## src/rtl/demux4_dispatcher.sv

```systemverilog
// Handshake-safe 1-to-4 dispatcher: one holding register, fixed or round-robin
// channel choice made at acceptance time, drained by the granted channel only.
module demux4_dispatcher #(
  parameter int W  = 8,
  parameter int CW = 16
) (
  input  logic          clk,
  input  logic          rst_n,
  input  logic          mode,
  input  logic [1:0]    sel,
  input  logic [3:0]    en,
  input  logic          in_valid,
  output logic          in_ready,
  input  logic [W-1:0]  in_data,
  output logic [3:0]    out_valid,
  input  logic [3:0]    out_ready,
  output logic [W-1:0]  out_data,
  output logic [1:0]    grant,
  output logic          full,
  output logic [CW-1:0] sent_cnt
);

  // Handshake: a transfer happens on a rising edge where valid & ready are both
  // high; valid never retracts and its data stays stable until that transfer.
  typedef enum logic {S_EMPTY = 1'b0, S_HOLD = 1'b1} state_t;

  state_t        state_q, state_d;
  logic [W-1:0]  data_q, data_d;
  logic [1:0]    grant_q, grant_d;
  logic [1:0]    ptr_q, ptr_d;
  logic          rr_q, rr_d;
  logic [CW-1:0] cnt_q, cnt_d;

  logic       held;
  logic       out_fire;
  logic       accept;
  logic [1:0] eff_ptr;
  logic [1:0] scan_idx;
  logic [1:0] rr_tgt;
  logic [1:0] target;
  logic       target_valid;

  assign held     = (state_q == S_HOLD);
  assign out_fire = held & out_ready[grant_q];
  assign in_ready = rst_n & target_valid & (~held | out_fire);
  assign accept   = in_valid & in_ready;

  // A same-cycle accept must already see the pointer past the channel being
  // served, so the scan starts from grant+1 when a round-robin word drains.
  always_comb begin
    eff_ptr  = (out_fire && rr_q) ? grant_q + 2'd1 : ptr_q;
    rr_tgt   = eff_ptr;
    scan_idx = eff_ptr;
    for (int k = 3; k >= 0; k--) begin
      scan_idx = eff_ptr + 2'(k);
      if (en[scan_idx]) rr_tgt = scan_idx;
    end
    if (mode) begin
      target       = rr_tgt;
      target_valid = |en;
    end else begin
      target       = sel;
      target_valid = en[sel];
    end
  end

  always_ff @(posedge clk) begin
    if (!rst_n) state_q <= S_EMPTY;
    else        state_q <= state_d;
  end

  always_comb begin
    state_d = state_q;
    data_d  = data_q;
    grant_d = grant_q;
    rr_d    = rr_q;
    ptr_d   = ptr_q;
    cnt_d   = cnt_q;
    case (state_q)
      S_EMPTY: if (accept) state_d = S_HOLD;
      S_HOLD:  if (out_fire && !accept) state_d = S_EMPTY;
      default: state_d = S_EMPTY;
    endcase
    if (out_fire) begin
      cnt_d = cnt_q + CW'(1);
      if (rr_q) ptr_d = grant_q + 2'd1;
    end
    if (accept) begin
      data_d  = in_data;
      grant_d = target;
      rr_d    = mode;
    end
  end

  always_ff @(posedge clk) begin
    if (!rst_n) begin
      data_q  <= '0;
      grant_q <= 2'd0;
      ptr_q   <= 2'd0;
      rr_q    <= 1'b0;
      cnt_q   <= '0;
    end else begin
      data_q  <= data_d;
      grant_q <= grant_d;
      ptr_q   <= ptr_d;
      rr_q    <= rr_d;
      cnt_q   <= cnt_d;
    end
  end

  always_comb begin
    full      = held;
    out_valid = held ? (4'b0001 << grant_q) : 4'b0000;
    out_data  = data_q;
    grant     = grant_q;
    sent_cnt  = cnt_q;
  end

endmodule

```

## config.mk

```make
export PLATFORM = asap7
export DESIGN_NAME = demux4_dispatcher
export DESIGN_NICKNAME = d
export VERILOG_FILES = /design/src/rtl/demux4_dispatcher.sv
export SDC_FILE = /design/constraint.sdc
export NUM_CORES = 1
export LEC_CHECK = 0
export ABC_AREA = 1
export BUFFER_PORTS_ARGS = -buffer_cell BUFx4_ASAP7_75t_R
export CAP_MARGIN = 20
export CORE_AREA = 1 1 6.6 10.8
export CORNER = TC
export CTS_CLUSTER_SIZE = 40
export DETAILED_ROUTE_END_ITERATION = 16
export DIE_AREA = 0 0 7.6 11.8
export GPL_ROUTABILITY_DRIVEN = 0
export PLACE_DENSITY = 0.85
export SYNTH_ARGS = -nofsm -noshare
export SYNTH_HDL_FRONTEND = slang
export SYNTH_SLANG_ARGS = --single-unit
```

## constraint.sdc

```tcl
# times in ps, capacitances in fF
create_clock -name clk -period 540 [get_ports clk]
set_clock_uncertainty 15 [all_clocks]
set_input_delay 81 -clock clk [delete_from_list [all_inputs] [get_ports clk]]
set_output_delay 81 -clock clk [all_outputs]
set_load 0.5 [all_outputs]
```

Word-level counts from Yosys, hierarchy flattened. Cells that the tools add are included.

Add/sub/neg operators: 5. $lt $le $gt $ge: 6. Shifts and indexed selects: 1. Multiplexer cells: 23. Bitwise logic cells: 6. Reduce and logical (&&, ||, !) cells: 5.

Operators by type and width (count): < comparator 2 x 3 -> 1 bit (second input constant) (6); adder 16 x 1 -> 16 bit (second input constant) (1); binary-select mux 1 bit (select 2 bit) (6); two-way mux 2 bit (6); two-way mux 1 bit (9); adder 2 x 1 -> 2 bit (second input constant) (2); adder 2 bit (second input constant) (2); AND 1 bit (4); two-way mux 4 bit (1); OR reduction 4 bit (1); left shift 1 x 2 -> 4 bit (first input constant) (1); logical AND 1 bit (2); one-hot mux 1 bit (2 select lines) (1); AND reduction 2 bit (1); zero test 1 bit (1); inverter 1 bit (1); OR 1 bit (1).

Bits in registers: 30. Input bits: 22. Output and inout port bits: 32.

Depth between registers and ports, before layout. Gate-level depths: netlist of the first run.

Depth in word-level cells: 13. Mapped depth: 14.

Least setup slack after synthesis of the first run. No wires, ideal clock.

Path kind: register -> register. Start: reg grant_q[0], in the netlist grant[0]. End: reg grant_q[0], in the netlist grant[0]. Data arrival time: 354.3 ps. Data required time: 503.5 ps. Slack: 149.2 ps. Stages on the path, launching flop included: 14. Path buffers: 1. Clock period less this slack: 390.8 ps. Path through: DFFHQNx1 -> BUFx12f -> AND2x4 -> OAI21x1 -> AOI21x1 -> AOI21x1 -> NOR2x1 -> XOR2x2 -> NAND2x2 -> AND2x4 -> AOI21x1 -> AND2x2 -> OAI21x1 -> AOI21x1.

Cells in the longest elaborated chain, start to end: 13. Elaborated cells between the ends (all ways): 25.

Ends and longest elaborated chain: from (decl) (line 29) `logic [1:0] grant_q, grant_d;`; from (signal assigned) (line 104) `grant_q <= grant_d;`; binary-select mux 1 bit (select 2 bit) (line 44) `assign out_fire = held & out_ready[grant_q];`; two-way mux 1 bit (not written as such) (line 44); AND 1 bit (line 44); logical AND 1 bit (line 51) `eff_ptr = (out_fire && rr_q) ? grant_q + 2'd1 : ptr_q;`; two-way mux 2 bit (line 51); adder 2 bit (line 55) `scan_idx = eff_ptr + 2'(k);`; binary-select mux 1 bit (select 2 bit) (line 56) `if (en[scan_idx]) rr_tgt = scan_idx;`; two-way mux 1 bit (not written as such) (line 56); two-way mux 2 bit (4 in series) (line 56); two-way mux 2 bit (line 58) `if (mode) begin`.

Several ways; a longest one is shown, not always the timed one. The select of a mux whose other input is x is not followed. A chain may end at the register's enable or synchronous reset.

Final worst setup path of the first run. Ends and elaborated chain as after synthesis.

==> results of run 1 <==
area by class of cell:
class | instances | share of cell area, %
Multi-Input combinational cell | 156 | 46.3
Clock buffer | 6 | 1.38
Sequential cell | 30 | 25.1
Clock inverter | 1 | 0.209
Timing Repair Buffer | 53 | 15.5
Tap cell | 72 | 6.02
Inverter | 43 | 5.56
power by group through the flow:
| stage | sequential (mW) | clock [mW] | combinational (mW) |
|---|---|---|---|
| 2_1_floorplan | 0.0718 | 0 | 0.0205 |
| 3_3_place_gp | 0.0727 | 0 | 0.0288 |
| 3_5_place_dp | 0.0727 | 0 | 0.0290 |
| 4_1_cts | 0.0699 | 0.0364 | 0.0291 |
| 5_1_grt | 0.0700 | 0.0384 | 0.0303 |
| 6_report | 0.0698 | 0.0360 | 0.0290 |
per-stage QoR:
step	worst slack [ps]	power (mW)	cell area, um2	utilization (%)
5_1_grt	80.9	0.139	34.9	64.6
4_1_cts	99.7	0.135	34.9	64.6
3_5_place_dp	102	0.102	34.4	63.5
6_report	98.9	0.135	34.9	64.6
2_1_floorplan	149	0.0923	27.7	-
3_3_place_gp	109	0.102	34.4	63.5
state kept, by name, indices dropped and copies added (netlist names):
name	flops
grant	2
ptr_q	2
sent_cnt	16
full	1
rr_q	1
out_data	8
layout by cell type, fill, tap and decap left out, types with 3 or more instances in the layout:
cell type and instances:
BUFx4 53, INVx1 41, DFFHQNx1 30, NAND2x1 22, OAI21x1 22, OA21x2 22
AND3x1 21, NOR2x1 19, AOI21x1 14, AO21x1 10, AND2x2 5, BUFx2 5
INVx3 3, NAND3x1 3, NAND2x2 3
layer usage:
| layer | part of all wire, % | up-vias | track usage (%) |
|---|---|---|---|
| M1 | - | 871 | - |
| M2 | 31 | 1123 | 13.2 |
| M3 | 54 | 99 | 17.6 |
| M4 | 7.6 | 35 | 2.47 |
| M5 | 6.3 | 0 | 4.28 |
| M6 | 0 | 0 | 0 |
| M7 | 0 | - | 0 |
critical path: stages (launching register included):
cell and delay (ps):
DFFHQNx1 105, INVx3 33, NAND2x1 20, AOI21x1 13
OAI21x1 40, OAI21x1 27, NAND2x2 31, XOR2x1 36
NAND2x1 20, AND2x4 24, AOI21x1 14, AND2x2 24
OAI21x1 10, AOI21x1 12
path summary, 6_finish.rpt:
check / from / to / depth (start not counted)
max: grant[0]$_SDFFE_PN0P_ / grant[0]$_SDFFE_PN0P_ / 13
min: in_data[7] / out_data[7]$_SDFFE_PN0P_ / 2
max reg2reg: grant[0]$_SDFFE_PN0P_ / grant[0]$_SDFFE_PN0P_ / 13
min reg2reg: sent_cnt[11]$_SDFFE_PN0P_ / sent_cnt[11]$_SDFFE_PN0P_ / 2
cells by family (layout without fill, tap and decap cells):
group | count (synthesis) | after routing | synth area share, %
AND/OR/NAND/NOR | 82 | 82 | 28.5
AO/OA/AOI/OAI | 71 | 71 | 28.0
flip-flops | 30 | 30 | 31.6
XOR/XNOR | 3 | 3 | 1.79
buffers and inverters | 51 | 103 | 10.1
==> results.json, run 1 <==
{
  "pwr-share-seq_pct": 51.8,
  "grt-ovfl-total": 0,
  "die_h_um": 11.8,
  "drc": 0,
  "die_area_um2": 89.7,
  "drv_slew": 0,
  "initial_core_util_pct": 51.2,
  "p_per_area_mw_per_mm2": 3860,
  "cts_htree_levels": 2,
  "antenna_cells": 0,
  "wirelength_m2_um": 169,
  "vias": 2128,
  "m3RoutedLength_um": 293,
  "cts_tree": "done",
  "rsz0062_at_grt": "no",
  "setup_viol": 0,
  "tns_ps": 0,
  "clk_pin_slew_ps": 29,
  "max_freq_mhz": 2270,
  "rows": 36,
  "critPathLaunchType": "flip-flop",
  "critPathRequiredTime_ps": 564,
  "die_x_um": 7.60,
  "worst_slew_pin_slew_ps": 120,
  "fill_cells": 315,
  "layout.cells.non_filler": 361,
  "drt-initial-drc-count": 33,
  "synth_common_cells": "41 x INVx1, 30 x DFFHQNx1, 22 x NAND2x1, 22 x OA21x2, 22 x OAI21x1",
  "slew_headroom_pct": 62.5,
  "hp-class": "primary input to flip-flop",
  "clock_sinks": 30,
  "drive_gt1_share_pct": 33.2,
  "syn_area_per_cell_um2": 0.117,
  "dp_hpwl_um": 454,
  "p_int_mw": 0.0965,
  "wl_m4_um": 41,
  "core_area_um2": 54.1,
  "swShare_pct": 28.4,
  "hold_viol_final": 0,
  "syn_area_um2": 27.7,
  "dr.pass1.iters": 2,
  "cts_setup_buffers": 0,
  "r2r_slack_ps": 99,
  "grt_pass1_wl_um": 895,
  "synthesis.nets": 259,
  "vias_per_cell": 5.89,
  "finalWirelength_um": 539,
  "grt_max_degree": 22,
  "cts-resized-gates": 0,
  "synth.yosys.seq_area_share_pct": 31.6,
  "yosysMostFrequentCell": "INVx1",
  "p_leak_nw": 32.9,
  "yosys.cell_types.count": 27,
  "root_buffer": "BUFx2",
  "crit_path_end_kind": "flip-flop",
  "dpl.cell_count": 354,
  "switchingPower_mw": 0.0383,
  "finalCriticalPeriod_ps": 441,
  "multi_input_area_um2": 16.2,
  "synth_top_area_share_pct": 31.6,
  "yosys.area.top_type": "DFFHQNx1",
  "io_buffers": 53,
  "async_flop_share_pct": 0,
  "worstPathArrival_ps": 465,
  "critical_path_class": "flip-flop to flip-flop",
  "regArea_um2": 8.75,
  "finalNetCount": 311,
  "synthToLayoutAreaGrowth_pct": 26.1,
  "grt_use_total_pct": 7.76,
  "cts_buffer_depth": 2,
  "whs_ps": 41.4,
  "clk_latency_ps": 51,
  "cap_viol_max_count": 0,
  "ant_nets": 0,
  "grt_pass1_vias": 2130,
  "postCtsHoldBufs": 0,
  "run_status": "finished, final reports clean",
  "cts_buffers": 5,
  "cp_max_fo": 12,
  "period_share_pct": 81.7,
  "power_frac_comb_pct": 21.5,
  "synth_ff_type": "DFFHQNx1",
  "power.share.clock_pct": 26.7,
  "wl_per_cell_um": 1.49,
  "vdd_ir_drop_max_v": 0.00277,
  "synthTopCellsByArea": "DFFHQNx1 32%, OAI21x1 9.3%, OA21x2 8.1%, NAND2x1 7.0%, AND3x1 6.6%",
  "ios": 54,
  "synthCells": 237,
  "yosys_warnings": 1,
  "ys_seq_elements": 30
}
No activity file was read; power rests on OpenSTA's default activity.
==> run 2: changes to the inputs <==
==> config.mk (replaced) <==
export PLATFORM = asap7
export DESIGN_NAME = demux4_dispatcher
export DESIGN_NICKNAME = d
export VERILOG_FILES = /design/src/rtl/demux4_dispatcher.sv
export SDC_FILE = /design/constraint.sdc
export NUM_CORES = 1
export LEC_CHECK = 0
export ABC_AREA = 0
export BUFFER_PORTS_ARGS = -buffer_cell BUFx4_ASAP7_75t_R
export CAP_MARGIN = 20
export CORE_AREA = 1 1 6.6 11
export CORNER = TC
export CTS_CLUSTER_SIZE = 40
export DETAILED_ROUTE_END_ITERATION = 16
export DIE_AREA = 0 0 7.6 12
export GPL_ROUTABILITY_DRIVEN = 0
export PLACE_DENSITY = 0.82
export SYNTH_ARGS = -nofsm -noshare
export SYNTH_HDL_FRONTEND = slang
export SYNTH_SLANG_ARGS = --single-unit
==> constraint.sdc (replaced) <==
# times in ps, capacitances in fF
create_clock -name clk -period 350 [get_ports clk]
set_clock_uncertainty 15 [all_clocks]
set_input_delay 52.5 -clock clk [delete_from_list [all_inputs] [get_ports clk]]
set_output_delay 52.5 -clock clk [all_outputs]
set_load 0.5 [all_outputs]
==> results.json, run 2 <==
{
  "async_flop_share_pct": 0,
  "grt_pass1_wl_um": 848,
  "max_stage_delay_ps": 75,
  "die_h_um": 12,
  "synthTopCellsByArea": "DFFHQNx1 34%, INVx1 6.6%, OA211x2 6.4%, OR2x2 5.9%, AND2x2 5.2%",
  "drive_gt1_share_pct": 47.8,
  "setup_viol": 0,
  "rr_worst_depth": 6,
  "grt_use_total_pct": 7.08,
  "wl_per_cell_um": 1.50,
  "antenna_cells": 0,
  "synth_top_area_share_pct": 34.5,
  "dp_hpwl_um": 417,
  "syn_area_per_cell_um2": 0.121,
  "yosys_warnings": 1,
  "r2r-end": "sent_cnt[15]$_SDFFE_PN0P_",
  "yosys.cell_types.count": 32,
  "slowest_stage": "DFFHQNx1",
  "whs_path_depth": 2,
  "hold_start": "rst_n",
  "path_cells": "AND2x2, AO21x1, OA22x2, AND3x1, BUFx4",
  "yosys.area.top_type": "DFFHQNx1",
  "cts_setup_buffers": 0,
  "final_cell_mix": "53 x BUFx4, 38 x INVx1, 30 x DFFHQNx1, 17 x OR2x2, 15 x AND2x2",
  "io_buffers": 53,
  "ant_nets": 0,
  "cts_buffers": 5,
  "placed_area_um2": 32.8,
  "grt_pass1_vias": 1979,
  "slew_headroom_pct": 77.2,
  "ios": 54,
  "crit_path_end_kind": "primary output",
  "clk_latency_ps": 51,
  "cts_htree_levels": 2,
  "finalWirelength_um": 515,
  "synthToLayoutAreaGrowth_pct": 34.5,
  "r2r_slack_ps": 22,
  "vdd_ir_drop_max_v": 0.00414,
  "hold_viol_final": 0,
  "syn_area_um2": 25.4,
  "core_area_um2": 54.1,
  "drt-initial-drc-count": 53,
  "p_leak_nw": 34.8,
  "clk_pin_slew_ps": 30,
  "final_area_um2": 34.1,
  "critical_path_class": "flip-flop to primary output",
  "initial_core_util_pct": 46.9,
  "cts_tree": "done",
  "post-route-util_pct": 63.1,
  "cp_max_fo": 6,
  "synthesis.nets": 231,
  "die_x_um": 7.60,
  "worst_slew_pin_slew_ps": 73.0,
  "final_common_cell": "BUFx4",
  "synthCells": 209,
  "synth_common_cells": "38 x INVx1, 30 x DFFHQNx1, 17 x OR2x2",
  "drc": 0,
  "layout.cells.non_filler": 344,
  "worstPathArrival_ps": 273,
  "synth_ff_type": "DFFHQNx1",
  "finalNetCount": 293,
  "path_delay_family": "flip-flops",
  "yosysMostFrequentCell": "INVx1",
  "ys_seq_elements": 30,
  "p_per_area_mw_per_mm2": 7100,
  "cts_buffer_depth": 2,
  "dr.pass1.iters": 3,
  "synth.yosys.seq_area_share_pct": 34.5,
  "vias_per_cell": 5.74,
  "postCtsHoldBufs": 0,
  "critPathRequiredTime_ps": 283,
  "largest_reg_flops": 16,
  "rr_startpoint": "sent_cnt[3]$_SDFFE_PN0P_",
  "cts-resized-gates": 0,
  "fill_cells": 307,
  "critPathLaunchType": "flip-flop",
  "rows": 36,
  "hold_path_end": "out_data[7]$_SDFFE_PN0P_",
  "run_status": "finished, final reports clean",
  "drv_slew": 0,
  "die_area_um2": 91.2,
  "cap_viol_max_count": 0,
  "grt-ovfl-total": 0,
  "max_freq_mhz": 2940,
  "hp-class": "primary input to flip-flop",
  "grt_max_degree": 30,
  "clock_sinks": 30,
  "dpl.cell_count": 334,
  "crit_buf_inv": 1,
  "period_share_pct": 97.3,
  "root_buffer": "BUFx2",
  "finalCriticalPeriod_ps": 341,
  "vias": 1973
}
-- run 2: changes by cell type in the layout (fill, tap and decap cells not counted), moves of 10 or more --
cell,previous run,this run
BUFx3,0,10
AND2x2,5,15
OA21x2,22,2
AOI21x1,14,4
NOR2x1,19,4
OA211x2,0,14
OR2x2,0,17
NAND2x1,22,10
OAI21x1,22,5
-- run 2: worst max path at each step --
| stage | cells after the start | to | startpoint |
|---|---|---|---|
| floorplan | 6 | sent_cnt[15]$_SDFFE_PN0P_ | sent_cnt[2]$_SDFFE_PN0P_ |
| global placement | 7 | grant[0]$_SDFFE_PN0P_ | grant[1]$_SDFFE_PN0P_ |
| detailed placement | 7 | grant[0]$_SDFFE_PN0P_ | grant[1]$_SDFFE_PN0P_ |
| CTS | 6 | in_ready | grant[1]$_SDFFE_PN0P_ |
| global route | 6 | in_ready | grant[1]$_SDFFE_PN0P_ |
| finish | 5 | in_ready | grant[1]$_SDFFE_PN0P_ |
-- run 2: cells by family after synthesis --
family | synth area share, %
buffers and inverters | 9.71
DFF | 34.5
AOI/OAI and AO/OA | 22.0
and+or+nand+nor | 29.3
xor gates and xnor gates | 4.60
-- run 2: power by group --
group	switching, mW	internal (mW)	leakage (nW)	total, mW
clock network	0.0371	0.0599	1.50	0.0970
registers	0.00190	0.105	6.62	0.107
logic	0.0161	0.0225	26.7	0.0386
total	0.0551	0.187	34.8	0.242
-- run 2: worst register-to-register path, stage by stage (launching register included) --
cell,delay (ps)
DFFHQNx1,64
OR3x1,39
OR5x1,52
OR5x1,63
OR4x1,48
XNOR2x1,16
AND2x4,20
-- run 2: through the flow --
stage	hold WS [ps]	TNS (ps)	total power, mW	setup WS, ps
after floorplan	41.9	0	0.133	31.7
after global placement	44.2	0	0.149	28.0
after detailed placement	45.8	0	0.149	23.5
after CTS	29.1	0	0.243	2.16
after global routing	26.2	-0.829	0.248	-0.829
final	29.4	0	0.242	9.46
-- run 2: layout make-up --
class                      instances  area [um2]  area share (%)
multi-input combinational        132        14.2            41.5
tap                               72        2.10            6.15
timing repair buffer              63        6.28            18.4
inverter                          39        1.72            5.04
sequential                        30        8.75            25.6
clock buffer                       8        1.12            3.29
-- run 2: metal layers --
metal | routed length (um) | track usage, % | up-vias
M7 | 0 | 0 | -
M6 | 0 | 0 | 0
M5 | 37 | 3.89 | 0
M4 | 34 | 2.52 | 32
M3 | 277 | 15.7 | 91
M2 | 166 | 12.2 | 1027
M1 | - | - | 823
==> run 3: changes to the inputs <==
--- a/config.mk
+++ b/config.mk
@@ -5,14 +5,14 @@
 export SDC_FILE = /design/constraint.sdc
 export NUM_CORES = 1
 export LEC_CHECK = 0
-export ABC_AREA = 0
+export ABC_AREA = 1
 export BUFFER_PORTS_ARGS = -buffer_cell BUFx4_ASAP7_75t_R
 export CAP_MARGIN = 20
-export CORE_AREA = 1 1 6.6 11
+export CORE_AREA = 1 1 6.8 11.3
 export CORNER = TC
 export CTS_CLUSTER_SIZE = 40
 export DETAILED_ROUTE_END_ITERATION = 16
-export DIE_AREA = 0 0 7.6 12
+export DIE_AREA = 0 0 7.8 12.3
 export GPL_ROUTABILITY_DRIVEN = 0
 export PLACE_DENSITY = 0.82
 export SYNTH_ARGS = -nofsm -noshare
==> results.json, run 3 (synthesized netlist as in run 1, its figures left out) <==
{
  "whs_path_depth": 2,
  "vias": 2337,
  "final_common_cell": "BUFx4",
  "antenna_cells": 0,
  "m3RoutedLength_um": 372,
  "p_per_area_mw_per_mm2": 5490,
  "cap_viol_max_count": 0,
  "finalWirelength_um": 627,
  "vdd_ir_drop_max_v": 0.00408,
  "worst_slew_pin_slew_ps": 61.6,
  "fill_cells": 317,
  "rsz0062_at_grt": "yes",
  "crit_buf_inv": 1,
  "grt-ovfl-total": 0,
  "path_delay_family": "simple AND/OR/NAND/NOR gates",
  "swShare_pct": 28.8,
  "ios": 54,
  "core_area_um2": 57.2,
  "grt_use_total_pct": 8.32,
  "postCtsHoldBufs": 0,
  "multi_input_area_um2": 16.7,
  "wirelength_m2_um": 182,
  "drv_slew": 0,
  "wl_per_cell_um": 1.53,
  "period_share_pct": 104,
  "final_cell_mix": "52 x BUFx4, 41 x BUFx3, 40 x INVx1, 30 x DFFHQNx1",
  "clk_latency_ps": 50,
  "post-place-ws_ps": -27.4,
  "rr_worst_depth": 13,
  "run_status": "finished with violations",
  "switchingPower_mw": 0.0631,
  "p_total_mw": 0.219,
  "die_area_um2": 95.9,
  "r2r_slack_ps": -15,
  "synthToLayoutAreaGrowth_pct": 44.3,
  "finalCriticalPeriod_ps": 365,
  "io_buffers": 53,
  "violations": "setup timing",
  "power_frac_comb_pct": 25.7,
  "critPathRequiredTime_ps": 375,
  "hold_path_end": "out_data[6]$_SDFFE_PN0P_",
  "rr_startpoint": "grant[0]$_SDFFE_PN0P_",
  "grt_max_degree": 22,
  "setup_viol": 5,
  "layout.cells.non_filler": 409,
  "wl_m4_um": 44,
  "worstSetupStartpoint": "grant[0]$_SDFFE_PN0P_",
  "initial_core_util_pct": 48.4,
  "root_buffer": "BUFx2",
  "max_stage_delay_ps": 62,
  "hold_viol_final": 0,
  "max_freq_mhz": 2740,
  "grt_pass1_vias": 2342,
  "fin_ws_ps": -15.1,
  "drt-initial-drc-count": 30,
  "cts_buffer_depth": 2,
  "largest_reg_flops": 16,
  "worst_path_most_repeated_cell": "AOI21x1",
  "cts_tree": "done",
  "hp-class": "primary input to flip-flop",
  "r2r-end": "grant[0]$_SDFFE_PN0P_",
  "slew_headroom_pct": 80.7,
  "p_int_mw": 0.156,
  "grt_pass1_wl_mm": 1.01,
  "critPathLaunchType": "flip-flop",
  "worstPathArrival_ps": 390,
  "critical_path_class": "flip-flop to flip-flop",
  "dp_hpwl_um": 517,
  "pwr-share-seq_pct": 48.6,
  "ant_nets": 0,
  "p_leak_nw": 42.8,
  "hold_start": "in_data[6]",
  "cp_max_fo": 7,
  "clk_pin_slew_ps": 30,
  "die_h_um": 12.3,
  "slowest_stage": "DFFHQNx1",
  "crit_path_end_kind": "flip-flop",
  "clock_sinks": 30,
  "dr.pass1.iters": 2,
  "post-route-util_pct": 69.9,
  "drc": 0,
  "die_x_um": 7.80,
  "power.share.clock_pct": 25.7,
  "rows": 37,
  "vias_per_cell": 5.71,
  "path_cells": "BUFx6f, AND2x4, OAI21x1, AOI21x1, NAND3x1, NAND2x2, XOR2x1, NAND2x1, AND2x4, AOI21x1, AND2x2, OAI21x1, AOI21x1",
  "cts_htree_levels": 2,
  "drive_gt1_share_pct": 44.5,
  "dpl.cell_count": 394,
  "regArea_um2": 8.75,
  "finalNetCount": 357,
  "cts_buffers": 5
}
[run 3: through the flow]
stage,setup TNS [ps],hold slack (ps),cell area [um2]
after floorplan,-50.6,47.3,27.9
after global placement,-58.2,49.1,38.2
after detailed placement,-93.0,49.2,38.2
after CTS,-41.8,12.9,39.5
after global routing,-126,9.73,39.9
final,-46.9,13.4,39.9
[run 3: power by group through the flow]
| stage | Clock [mW] | Combinational, mW | Sequential [mW] |
|---|---|---|---|
| detailed placement | 0 | 0.0535 | 0.111 |
| global route | 0.0593 | 0.0583 | 0.107 |
| finish | 0.0564 | 0.0563 | 0.107 |
| global placement | 0 | 0.0531 | 0.111 |
| floorplan | 0 | 0.0316 | 0.111 |
| CTS | 0.0565 | 0.0555 | 0.107 |
[run 3: worst max-delay path by stage]
stage / cells past startpoint / to
6_report: 13 / grant[0]$_SDFFE_PN0P_
5_1_grt: 13 / grant[0]$_SDFFE_PN0P_
4_1_cts: 13 / grant[0]$_SDFFE_PN0P_
3_5_place_dp: 15 / grant[0]$_SDFFE_PN0P_
3_3_place_gp: 15 / grant[0]$_SDFFE_PN0P_
2_1_floorplan: 13 / grant[0]$_SDFFE_PN0P_
[run 3: what timing repair did]
item / CTS / global route
setup buffers: 4 / 4
endpoints found under the setup margin: 9 / 9
gates resized for setup: 10 / 3
pin swaps: 18 / 5
[run 3: area by class of cell]
cell class / count / area share (%)
Timing Repair Buffer: 99 / 24.5
Tap cell: 74 / 5.40
Inverter: 43 / 5.04
Clock inverter: 1 / 0.182
Multi-Input combinational cell: 156 / 41.8
Clock buffer: 6 / 1.20
Sequential cell: 30 / 21.9
[run 3: per-layer routing]
layer,part of all wire (%),vias up,track usage (%)
M1,-,964,-
M2,29,1228,14.2
M3,59,114,20.4
M4,7.0,31,1.87
M5,4.5,0,3.16
M6,0,0,0
M7,0,-,0
[run 3: worst register-to-register path: stages, from the launching register on]
cell      delay (ps)
DFFHQNx1          62
BUFx6f            27
AND2x4            23
OAI21x1           12
AOI21x1           34
NAND3x1           23
NAND2x2           26
XOR2x1            34
NAND2x1           17
AND2x4            24
AOI21x1           14
AND2x2            23
OAI21x1           10
AOI21x1           12
